$ cat src/rtl/fifo_wr_packer.sv
// Packs RATIO consecutive IN_W-bit words into one OUT_W-bit FIFO entry through a one-entry skid.
// Define PACKER_FLUSH_EN to let an accepted in_last word close a partial entry (upper lanes zeroed).
module fifo_wr_packer #(
    parameter int IN_W  = 32,
    parameter int OUT_W = 128,
    parameter int CNT_W = 16
) (
    input  logic             clk,
    input  logic             rst,
    input  logic             in_valid,
    output logic             in_ready,
    input  logic [IN_W-1:0]  in_data,
    input  logic             in_last,
    input  logic             fifo_full,
    output logic             fifo_write_en,
    output logic [OUT_W-1:0] fifo_data_in,
    output logic [1:0]       lane_cnt,
    output logic [CNT_W-1:0] push_cnt
);

    localparam int         RATIO     = OUT_W / IN_W;
    localparam logic [1:0] LAST_LANE = 2'(RATIO - 1);

    logic [OUT_W-1:0] acc_q, acc_d;
    logic [OUT_W-1:0] pend_data_q, pend_data_d;
    logic [OUT_W-1:0] merged;
    logic [1:0]       lane_q, lane_d;
    logic             pend_valid_q, pend_valid_d;
    logic [CNT_W-1:0] push_cnt_q, push_cnt_d;
    logic             push, accept, ends_entry, complete;

`ifdef PACKER_FLUSH_EN
    assign ends_entry = (lane_q == LAST_LANE) || in_last;
`else
    assign ends_entry = (lane_q == LAST_LANE);
    logic unused_last;
    assign unused_last = in_last;
`endif

    // A completing word may enter only if the skid is free or drains this same cycle.
    assign push       = rst && pend_valid_q && !fifo_full;
    assign in_ready   = rst && (!ends_entry || !pend_valid_q || push);
    assign accept     = in_valid && in_ready;
    assign complete   = accept && ends_entry;

    assign fifo_write_en = push;
    assign fifo_data_in  = pend_data_q;
    assign lane_cnt      = lane_q;
    assign push_cnt      = push_cnt_q;

    // Upper lanes of acc are always zero, so a flushed partial entry is zero-padded for free.
    always_comb begin
        merged = acc_q;
        for (int unsigned k = 0; k < RATIO; k++) begin
            if (lane_q == 2'(k)) begin
                merged[k*IN_W +: IN_W] = in_data;
            end
        end
    end

    always_comb begin
        acc_d        = acc_q;
        lane_d       = lane_q;
        pend_valid_d = pend_valid_q;
        pend_data_d  = pend_data_q;
        push_cnt_d   = push_cnt_q;

        if (push) begin
            pend_valid_d = 1'b0;
            push_cnt_d   = push_cnt_q + CNT_W'(1);
        end

        if (accept) begin
            if (complete) begin
                pend_data_d  = merged;
                pend_valid_d = 1'b1;
                lane_d       = '0;
                acc_d        = '0;
            end else begin
                acc_d  = merged;
                lane_d = lane_q + 2'd1;
            end
        end
    end

    always_ff @(posedge clk) begin
        if (!rst) begin
            acc_q        <= '0;
            lane_q       <= '0;
            pend_valid_q <= 1'b0;
            pend_data_q  <= '0;
            push_cnt_q   <= '0;
        end else begin
            acc_q        <= acc_d;
            lane_q       <= lane_d;
            pend_valid_q <= pend_valid_d;
            pend_data_q  <= pend_data_d;
            push_cnt_q   <= push_cnt_d;
        end
    end

endmodule
$ cat config.mk
export PLATFORM = ihp-sg13g2
export DESIGN_NAME = fifo_wr_packer
export DESIGN_NICKNAME = d
export VERILOG_FILES = /design/src/rtl/fifo_wr_packer.sv
export SDC_FILE = /design/constraint.sdc
export NUM_CORES = 1
export LEC_CHECK = 0
export BUFFER_PORTS_ARGS = -buffer_cell sg13g2_buf_2
export CAP_MARGIN = 40
export CELL_PAD_IN_SITES_DETAIL_PLACEMENT = 1
export CELL_PAD_IN_SITES_GLOBAL_PLACEMENT = 2
export CORE_MARGIN = 30
export CORE_UTILIZATION = 39
export CTS_CLUSTER_SIZE = 5
export DETAILED_ROUTE_END_ITERATION = 12
export GPL_TIMING_DRIVEN = 0
export HOLD_SLACK_MARGIN = 0.12
export PLACE_DENSITY = 0.89
export RECOVER_POWER = 25
export SETUP_SLACK_MARGIN = 0.5
export SYNTH_ARGS = -nofsm -noshare
export SYNTH_HDL_FRONTEND = slang
export SYNTH_SLANG_ARGS = --single-unit
$ cat constraint.sdc
create_clock -name clk -period 1.4 [get_ports clk]
set_input_delay 0.28 -clock clk [delete_from_list [all_inputs] [get_ports clk]]
set_output_delay 0.28 -clock clk [all_outputs]
set_load 0.05 [all_outputs]
==> results of run 1 <==
power groups by stage:
stage	Combinational [µW]	Clock [µW]	Sequential, µW
2_1_floorplan	392	0	9680
3_3_place_gp	602	0	9670
3_5_place_dp	655	0	9670
4_1_cts	924	8960	9600
5_1_grt	1140	9380	9630
6_report	1080	9100	9630
metal layers:
layer   part of all wire, %  vias to the layer above
Metal2                   56                     5184
Metal1                    -                     4934
Metal3                   40                      329
Metal5                 0.12                        -
Metal4                  3.7                       10
cell type report:
type                            count  share of cell area (%)
Multi-Input combinational cell    671                    21.0
Buffer                             79                    6.48
Timing Repair Buffer              457                    22.5
Inverter                           65                    1.08
Clock inverter                      1                  0.0212
Sequential cell                   243                    35.6
Tie cell                          243                    5.16
Clock buffer                       74                    8.24
sequential cells by signal, summed over array words and instances, names as in the netlist:
name / flops
acc_q: 96
push_cnt: 16
lane_cnt: 2
fifo_data_in: 128
pend_valid_q: 1
layout by cell type, fill, tap and decap left out, drive strengths merged, types with 7 or more instances in the layout:
| cell | Yosys | routed |
|---|---|---|
| dfrbpq | 243 | 243 |
| tiehi | 1 | 243 |
| and2 | 7 | 7 |
| nand2 | 215 | 215 |
| o21ai | 78 | 78 |
| a22oi | 23 | 23 |
| dlygate4sd3 | 0 | 11 |
| nor2 | 14 | 14 |
| inv | 65 | 66 |
| a21oi | 141 | 141 |
| nand2b | 151 | 151 |
| buf | 79 | 599 |
| nand4 | 7 | 7 |
per-stage QoR:
stage,setup TNS (ns),worst slack (ns),power [µW],area (µm²),utilization [%]
after floorplan,0,0.270,10100,22800,-
after global placement,0,0.0423,10300,24500,47.0
after detailed placement,-129.26,-1.18,10300,25000,48.0
after CTS,-0.00592,-0.00421,19500,31100,59.8
after global routing,-9.28,-0.134,20200,34200,65.7
final,-0.189,-0.0460,19800,34200,65.7
worst register-to-register path: stages (launching register included):
cell and delay, ns:
dfrbpq_2 0.19, buf_8 0.08, buf_16 0.07, buf_1 0.08
buf_8 0.08, or2_1 0.06, o21ai_1 0.07, a21o_1 0.15
buf_8 0.09, buf_8 0.08, buf_16 0.07, buf_16 0.07
o21ai_1 0.18
logic make-up after synthesis:
group | share of synthesized area, %
simple gates | 18.7
mux | 0.0881
buf+inv | 9.23
xor+xnor | 0.564
compound gates | 13.6
flops | 57.8
other cells | 0.0352
worst max-delay path by stage:
stage / from / to / depth (start not counted)
6_report: lane_cnt[0] / acc_q[2] / 12
5_1_grt: lane_cnt[0] / fifo_data_in[112] / 13
4_1_cts: lane_cnt[1] / fifo_data_in[80] / 13
3_5_place_dp: lane_cnt[0] / fifo_data_in[66] / 13
3_3_place_gp: rst / fifo_data_in[68] / 6
2_1_floorplan: lane_cnt[0] / fifo_data_in[100] / 9
repair_timing:
action,4_1_cts,5_1_grt
setup buffers,73,125
gates resized for setup,280,523
hold buffers,9,2
hold endpoints to repair,9,2
pin swaps,78,57
setup endpoints to repair,391,391
==> results.md, run 1 <==
- Status: finished, violations left
- Crit share post-route: 103%
- # port buffers: between 150 and 200
- Least-Margin Pin Slew: ~0.34 ns
- CP Max Fanout: 8
- CTS Sinks: between 200 and 250
- DR pass1 iterations: 5
- Area growth syn-to-layout: 66.0%
- RSZ-0062 raised after global routing: yes
- Mean Syn Cell Area: just under 20 µm²
- Metal3 wire len: 28.8 mm
- I/O pin total: ~190
- Multi-input gate area: between 7000 and 8000 µm²
- FF-to-FF path depth: 12
- Tightest Hold Check Type: input pin to register
- Hold path start: in_data[0]
- Slowest-stage cell, CP: dfrbpq_2
- Combinational cell fraction of total power: about 5.5%
- GR Util Metal2: a little under a quarter
- Num CTS Buffers: 58
- Min-Delay Path Depth: 3
- Total grt overflow: 0
- Most common cell on crit path: buf_8
- Starting Density: around two fifths
- Clock share of power: 45.9%
- Max-cap viol count: 0
- Crit path buf inv count: 8
- Synth unique cells: 33
- P per Cell Area: around 580 nW/µm²
- Critical Path AT: ~1.6 ns
- P_sw: between 3000 and 4000 µW
- ANT cells: 0
- First-pass GRT wire length: 86.0 mm
- Metal3 Use GR: between 10 and 15%
- Non-Filler Instances: roughly 1.8k
- Leakage: 1.32 µW
- Max Slew Vio Count: 0
- Clock Latency Late Sink: between 0.3 and 0.4 ns
- Worst Setup End Kind: register
- Metal2 Wirelength: about 41 mm
- Req. time, crit path: around 1.6 ns
- Placed insts: 1549
- Synth area leader: dfrbpq_1
- Highest clock rate: slightly below 700 MHz
- Largest net degree at the start of global routing: 9
- Most common cell in the synthesized netlist: dfrbpq_1
- Part of the power in registers: 48.6%
- Core area: 52000 µm²
- FP Rows: 60
- CP Launch Type: register
- Layout cell share with drive strength beyond 1: around 45%
- Flop and latch count out of synthesis: 243
- Switching Fraction: ~17%
- Gp weighted congestion: 0.537
- Register area: between 10000 and 15000 µm²
- Hold path endpoint: fifo_data_in[96]
- Flop-to-flop setup slack: -0.05 ns
- Chip height: approximately 290 µm
- Worst reg2reg path endpoint: acc_q[2]
- DR iter-0 viols: 700
- Detailed placer's ending HPWL: 43.4 mm
- Min Hold Slack: about 0.15 ns
- Routed len/inst: about 40 µm
- Pins over their fanout limit: 0
- Post-synthesis sequential area ratio: between 50% and 60%
- Post-synth top cells: dfrbpq_1, nand2b_1, nand2_1
- TritonCTS clock tree: built
- Tap Count: 0
- Worst setup margin: -0.0460 ns
- Syn Inst Count: 1059
- # setup viols final: 15
- Die ar.: 84000 µm²
- CTS clk-pin slew, worst paths: about 0.030 ns
- Synth top area share: between 50% and 60%
- Residual DRC: 0
- Layer with the highest usage: Metal2
- Cell breakdown of the critical path: buf_8 -> buf_16 -> buf_1 -> buf_8 -> or2_1 -> o21ai_1 -> a21o_1 -> buf_8 -> buf_8 -> buf_16 -> buf_16 -> o21ai_1
- Fillcell total: roughly 3k
- # nets final: about 1.9k
- Final ANT Viol Nets: 0
- Max incr delay on CP: ~0.19 ns
- Fin crit period: 1.45 ns
- GR Metal4 Demand/Resource: less than 1%
- Drt via density: between 5 and 6
- GR Util All Layers: roughly 9.3%
- WS Path Type: register to register
- Top delay family on crit path: buffers and inverters
- Initial antenna violation count: 0
- CTS H-Tree Depth: 3
- Clock Skew: 0.0122 ns
- Die width: approximately 290 µm
- Post-Route WL: 72.5 mm
- Max_slew headroom: just under 90%
- YS warnings: 1
- CTS root buffer: buf_8
- Synth Flop Type: dfrbpq_1
- Worst r2r src: lane_cnt[0]
- Metal4 routed WL: 2.65 mm
- Peak supply drop: about 21 mV
- Final hold violation count: 0
- Clock buffer depth: 3
- Vias in the first global route: just over 10k
- Pint: around 16000 µW
- Post-synthesis cell area: ~21000 µm²
- Detailed-route via count: between 10k and 15k
- Failing checks: negative setup slack
- Synth area leaders: dfrbpq_1, a21oi_2, nand2b_1
Power figures use the tool's default switching activity.
==> inputs of run 2 (changes only) <==
--- a/config.mk
+++ b/config.mk
@@ -9,7 +9,7 @@
 export CAP_MARGIN = 40
 export CELL_PAD_IN_SITES_DETAIL_PLACEMENT = 1
 export CELL_PAD_IN_SITES_GLOBAL_PLACEMENT = 2
-export CORE_MARGIN = 30
+export CORE_MARGIN = 22
 export CORE_UTILIZATION = 39
 export CTS_CLUSTER_SIZE = 5
 export DETAILED_ROUTE_END_ITERATION = 12
==> constraint.sdc (replaced) <==
create_clock -name clk -period 1.45 [get_ports clk]
set_input_delay 0.29 -clock clk [delete_from_list [all_inputs] [get_ports clk]]
set_output_delay 0.29 -clock clk [all_outputs]
set_load 0.05 [all_outputs]
==> results.md, run 2 (same netlist as run 1, synthesis figures left out) <==
- Clock Latency Late Sink: 0.34 ns (about the same)
- Core area: 52000 µm² (unchanged)
- DR pass1 iterations: 5 (unchanged)
- Setup TNS: -0.868 ns (-0.679 ns)
- Critical Path AT: 1.71 ns (+0.09 ns)
- Vias in the first global route: 10.1k (+0.74%)
- Die ar.: 75000 µm² (-11%)
- Clock buffer depth: 3 (unchanged)
- # setup viols final: 55 (+40)
- # nets final: 1830 (-1.3%)
- RSZ-0062 raised after global routing: yes
- Largest register FFs: 128 (unchanged)
- Peak supply drop: 9.99 mV (-53%)
- I/O pin total: 185 (unchanged)
- Largest net degree at the start of global routing: 9 (unchanged)
- Starting Density: 39.6% (unchanged)
- Worst Setup End Kind: register
- Max incr delay on CP: 0.21 ns (+0.02 ns)
- Slowest-stage cell, CP: dfrbpq_2
- Max-cap viol count: 0 (unchanged)
- # port buffers: 180 (unchanged)
- Area growth syn-to-layout: 63.9%
- Num CTS Buffers: 58 (unchanged)
- Most frequent cells in the layout: tiehi, buf_1, nand2_2
- Metal2 Wirelength: 38.5 mm (-5.9%)
- Highest clock rate: 663 MHz (-4.1%)
- ANT cells: 0 (unchanged)
- Failing checks: negative setup slack
- Crit share post-route: 104% (+0.69 points)
- First-pass GRT wire length: 83.8 mm (-2.6%)
- Most common cell on crit path: buf_16
- Chip height: 274 µm (-5.5%)
- Cell breakdown of the critical path: buf_8 -> buf_16 -> nand2_2 -> buf_8 -> buf_16 -> nor3_2 -> buf_8 -> buf_16 -> buf_16 -> buf_16 -> buf_16 -> buf_16 -> nand2_2 -> a21oi_2
- Max_slew headroom: 86.1% (-0.53 points)
- Routed len/inst: 38.3 µm (-3.1%)
- Post-Route WL: 69.5 mm (-4.2%)
- Dpl ws: -0.764 ns (+0.411 ns)
- Pins over their fanout limit: 0 (unchanged)
- Max Slew Vio Count: 0 (unchanged)
- Drt via density: 5.67 (-0.70%)
- Fin crit period: 1.51 ns (+0.0616 ns)
- CTS Sinks: 243 (unchanged)
- Req. time, crit path: 1.65 ns (+0.08 ns)
- FP Rows: 60 (unchanged)
- Clock Skew: 0.0114 ns (-0.000835 ns)
- Status: finished, violations left
- Total grt overflow: 0 (unchanged)
- Tightest Hold Check Type: input pin to register
- Detailed-route via count: 10.3k (-1.8%)
- Final hold violation count: 0 (unchanged)
- Crit path buf inv count: 10 (+2)
- CTS H-Tree Depth: 3 (unchanged)
- Residual DRC: 0 (unchanged)
- Commonest non-fill, non-tap cell in the layout: tiehi
- DR iter-0 viols: 697 (-0.43%)
- GR Util All Layers: 10.0% (+0.74 points)
- Detailed placer's ending HPWL: 41.9 mm (-3.5%)
- Gp weighted congestion: 0.542 (+0.93%)
- P per Cell Area: 566 nW/µm² (-2.3%)
- Initial antenna violation count: 0 (unchanged)
- Final ANT Viol Nets: 0 (unchanged)
- Least-Margin Pin Slew: 0.350 ns (+0.0134 ns)
- Worst setup margin: -0.0576 ns (-0.0116 ns)
- Tap Count: 0 (unchanged)
- TritonCTS clock tree: built
- Die width: 274 µm (-5.5%)
- Metal4 routed WL: 3.10 mm (+17%)
- CP Max Fanout: 8 (unchanged)
- CTS clk-pin slew, worst paths: 0.02 ns (about the same)
- Top delay family on crit path: buffers and inverters
- WS Path Type: register to register
- CTS root buffer: buf_8
- Metal3 wire len: 27.8 mm (-3.5%)
- CP Launch Type: register
- Leakage: 1.34 µW (+1.3%)
- Layout cell share with drive strength beyond 1: 45.6% (+0.99 points)
run 2: cell count changes in the layout (fill, tap and decap cells not counted), moves of 7 or more:
cell	before	now
buf_16	147	134
nand2_2	157	165
dlygate4sd3_1	11	4
nand2_1	58	50
buf_1	226	218
buf_4	19	12
buf_8	144	161
run 2: power breakdown:
group	switching (µW)	internal [µW]
Clock	2640	6120
Sequential	57.1	9240
Combinational	559	486
run 2: cell type report:
class                   count  area (µm²)
flip-flops and latches    243       12200
fillers                  2990       18300
repair buffers            432        7350
inverters                  65         365
clock buffers              79        2850
plain buffers              79        2050
clock inverters             1        7.26
multi-input cells         671        7210
tie cells                 243        1760
run 2: final timing paths:
kind                             startpoint           endpoint  slack [ns]  depth (start not counted)
worst max register to register  lane_cnt[0]  fifo_data_in[100]       -0.06                         14
worst min register to register    acc_q[19]   fifo_data_in[19]        0.29                          2
worst min-delay path            in_data[24]  fifo_data_in[120]        0.16                          3
worst max-delay path            lane_cnt[0]  fifo_data_in[100]       -0.06                         14
run 2: timing repair:
item,4_1_cts,5_1_grt
setup endpoints to repair,390,388
hold buffers,2,2
hold endpoints to repair,2,2
gates cloned,0,0
resized for setup,292,521
setup buffers,66,113
pin swaps,96,56
run 2: worst register-to-register path: stages, from the launching register on:
cell and delay, ns:
dfrbpq_2 0.21, buf_8 0.09, buf_16 0.07, nand2_2 0.06, buf_8 0.09, buf_16 0.07, nor3_2 0.11, buf_8 0.13
buf_16 0.08, buf_16 0.07, buf_16 0.08, buf_16 0.08, buf_16 0.07, nand2_2 0.08, a21oi_2 0.09
run 2: per-layer routing:
metal / vias up / GRT usage, % / share of wire [%]
Metal2: 5046 / 24.6 / 55
Metal1: 4884 / - / -
Metal3: 334 / 15.9 / 40
Metal5: - / 0 / 0.056
Metal4: 7 / 0.467 / 4.5
run 2: stage by stage:
stage          util [%]  std cells  hold slack, ns  power, µW  area, µm²
3_5_place_dp       47.6       1550           0.285       9950      24800
3_3_place_gp       46.6       1481           0.281       9900      24200
5_1_grt            64.9       1813           0.124      19500      33800
2_1_floorplan         -       1301           0.272       9690      22600
4_1_cts            58.8       1698           0.123      18800      30600
6_report           64.9       1813           0.162      19100      33800
==> inputs of run 3 (changes only) <==
--- a/config.mk
+++ b/config.mk
@@ -10,12 +10,11 @@
 export CELL_PAD_IN_SITES_DETAIL_PLACEMENT = 1
 export CELL_PAD_IN_SITES_GLOBAL_PLACEMENT = 2
 export CORE_MARGIN = 22
-export CORE_UTILIZATION = 39
+export CORE_UTILIZATION = 35
 export CTS_CLUSTER_SIZE = 5
 export DETAILED_ROUTE_END_ITERATION = 12
-export GPL_TIMING_DRIVEN = 0
 export HOLD_SLACK_MARGIN = 0.12
-export PLACE_DENSITY = 0.89
+export PLACE_DENSITY = 0.84
 export RECOVER_POWER = 25
 export SETUP_SLACK_MARGIN = 0.5
 export SYNTH_ARGS = -nofsm -noshare
==> constraint.sdc (replaced) <==
create_clock -name clk -period 1.2 [get_ports clk]
set_input_delay 0.24 -clock clk [delete_from_list [all_inputs] [get_ports clk]]
set_output_delay 0.24 -clock clk [all_outputs]
set_load 0.05 [all_outputs]
==> results.md, run 3 (same netlist as run 1, synthesis figures left out) <==
- RSZ-0062 raised after global routing: yes
- Core area: 58600 µm² (+13%)
- Final ANT Viol Nets: 0 (unchanged)
- Pwr Total: 22500 µW (+18%)
- Final hold violation count: 0 (unchanged)
- Worst setup margin: -0.00540 ns (+0.0522 ns)
- Leakage: 1.93 µW (+44%)
- Slowest-stage cell, CP: dfrbpq_2
- Max-cap viol count: 0 (unchanged)
- Peak supply drop: 20.8 mV (+110%)
- Chip height: 287 µm (+4.7%)
- P per Cell Area: 779 nW/µm² (+38%)
- CTS Sinks: 243 (unchanged)
- DR pass1 iterations: 4 (-1)
- TritonCTS clock tree: built
- Tap Count: 0 (unchanged)
- Largest net degree at the start of global routing: 9 (unchanged)
- Critical Path AT: 0.97 ns (-0.74 ns)
- GR Util All Layers: 7.39% (-2.6 points)
- Cell breakdown of the critical path: nand2_2 -> buf_8 -> o21ai_1 -> inv_2 -> buf_8
- Layout cell share with drive strength beyond 1: 37.2% (-8.4 points)
- Status: finished, violations left
- Worst Setup End Kind: output pin
- Req. time, crit path: 0.96 ns (-0.69 ns)
- Detailed placer's ending HPWL: 34.7 mm (-17%)
- Max_slew headroom: 89.7% (+3.6 points)
- Most frequent cells in the layout: tiehi, dfrbpq_1, buf_2
- I/O pin total: 185 (unchanged)
- Post-Route WL: 46.3 mm (-33%)
- Drt via density: 4.98 (-12%)
- Post-route cell area: 28900 µm² (-14%)
- Placed insts: 1549 (-0.065%)
- Highest clock rate: a little over 800 MHz
- Max Slew Vio Count: 0 (unchanged)
- Metal3 wire len: 20.4 mm (-27%)
- Area growth syn-to-layout: 40.2%
- Clock Skew: 0.00987 ns (-0.00151 ns)
- Routed len/inst: 27.3 µm (-29%)
- Fillcell total: 3854 (+29%)
- Gp weighted congestion: 0.516 (-4.8%)
- Crit share post-route: 100%
- WS Path Type: register to output pin
- ANT cells: 0 (unchanged)
- # nets final: 1714 (-6.3%)
- Die ar.: 82100 µm² (+9.6%)
- First-pass GRT wire length: 69.5 mm (-17%)
- Fin crit period: ~1.2 ns
- Max incr delay on CP: 0.19 ns (-0.02 ns)
- FP Rows: 64 (+6.7%)
- Non-Filler Instances: 1697 (-6.4%)
- Initial antenna violation count: 0 (unchanged)
- Failing checks: negative setup slack
- Detailed-route via count: 8447 (-18%)
- Placed cell area: 24400 µm² (-1.3%)
- Util after Layout: 49.3% (-16 points)
- Pins over their fanout limit: 0 (unchanged)
- CTS H-Tree Depth: 3 (unchanged)
- Least-Margin Pin Slew: 0.259 ns (-0.0908 ns)
- Clock Latency Late Sink: 0.33 ns (about the same)
- Residual DRC: 0 (unchanged)
- CTS clk-pin slew, worst paths: 0.02 ns (about the same)
- # port buffers: 183 (+1.7%)
- Commonest non-fill, non-tap cell in the layout: tiehi
- Metal4 routed WL: 324 µm (-90%)
- Clock buffer depth: 3 (unchanged)
- Most common cell on crit path: buf_8
- DR iter-0 viols: 266 (-62%)
- Uppermost routed layer: Metal5
- Largest register FFs: 128 (unchanged)
- Total grt overflow: 0 (unchanged)
- Num CTS Buffers: 58 (unchanged)
- # setup viols final: 1 (-98%)
- CP Max Fanout: 3 (-5)
- Metal2 Wirelength: 25.6 mm (-34%)
- CTS root buffer: buf_8
- Die width: 287 µm (+4.7%)
- Vias in the first global route: 9539 (-5.9%)
- Tightest Hold Check Type: input pin to register
- Starting Density: 35.1% (-4.5 points)
- CP Launch Type: register
[run 3: final cells by class]
type	count	area, µm²	share of cell area, %
Multi-Input combinational cell	671	6950	24.0
Tie cell	243	1760	6.11
Timing Repair Buffer	395	5020	17.4
Inverter	65	365	1.26
Sequential cell	243	11900	41.3
Clock buffer	79	2850	9.88
Clock inverter	1	7.26	0.0251
[run 3: what timing repair did]
action | CTS | global route
gates resized for setup | 83 | 28
setup buffers | 19 | 20
endpoints found under the hold margin | 38 | 0
hold buffers | 29 | 0
pin swaps | 8 | 5
setup endpoints to repair | 391 | 391
[run 3: power breakdown]
| group | internal [µW] | switching (µW) |
|---|---|---|
| logic | 347 | 482 |
| clock network | 7400 | 3060 |
| registers | 11100 | 57.4 |
[run 3: layer usage]
metal | global-route usage, % | vias to the layer above
Metal1 | - | 4645
Metal2 | 18.4 | 3756
Metal3 | 11.9 | 42
Metal4 | 0 | 4
Metal5 | 0 | -
[run 3: critical path, delay by kind of cell (launching register included)]
kind | cells | cell delay (ns)
buffers and inverters | 3 | 0.24
flip-flops | 1 | 0.19
AND/OR/NAND/NOR | 1 | 0.10
AO/OA/AOI/OAI | 1 | 0.10
[run 3: worst paths after layout]
kind               start           endpoint  slack [ns]  cells past startpoint
min reg2reg    acc_q[19]   fifo_data_in[19]        0.29                      2
max          lane_cnt[0]           in_ready      -0.005                      5
min           in_data[4]  fifo_data_in[100]        0.16                      3
max reg2reg  lane_cnt[0]  fifo_data_in[117]           0                      9
[run 3: stage by stage]
stage | worst slack [ns] | hold WS [ns] | TNS [ns]
2_1_floorplan | 0.0705 | 0.272 | 0
3_5_place_dp | -0.187 | 0.287 | -1.74
3_3_place_gp | -0.0232 | 0.284 | -0.225
4_1_cts | -0.0195 | 0.121 | -0.0224
5_1_grt | -0.0894 | 0.121 | -2.93
6_report | -0.00540 | 0.156 | -0.00540
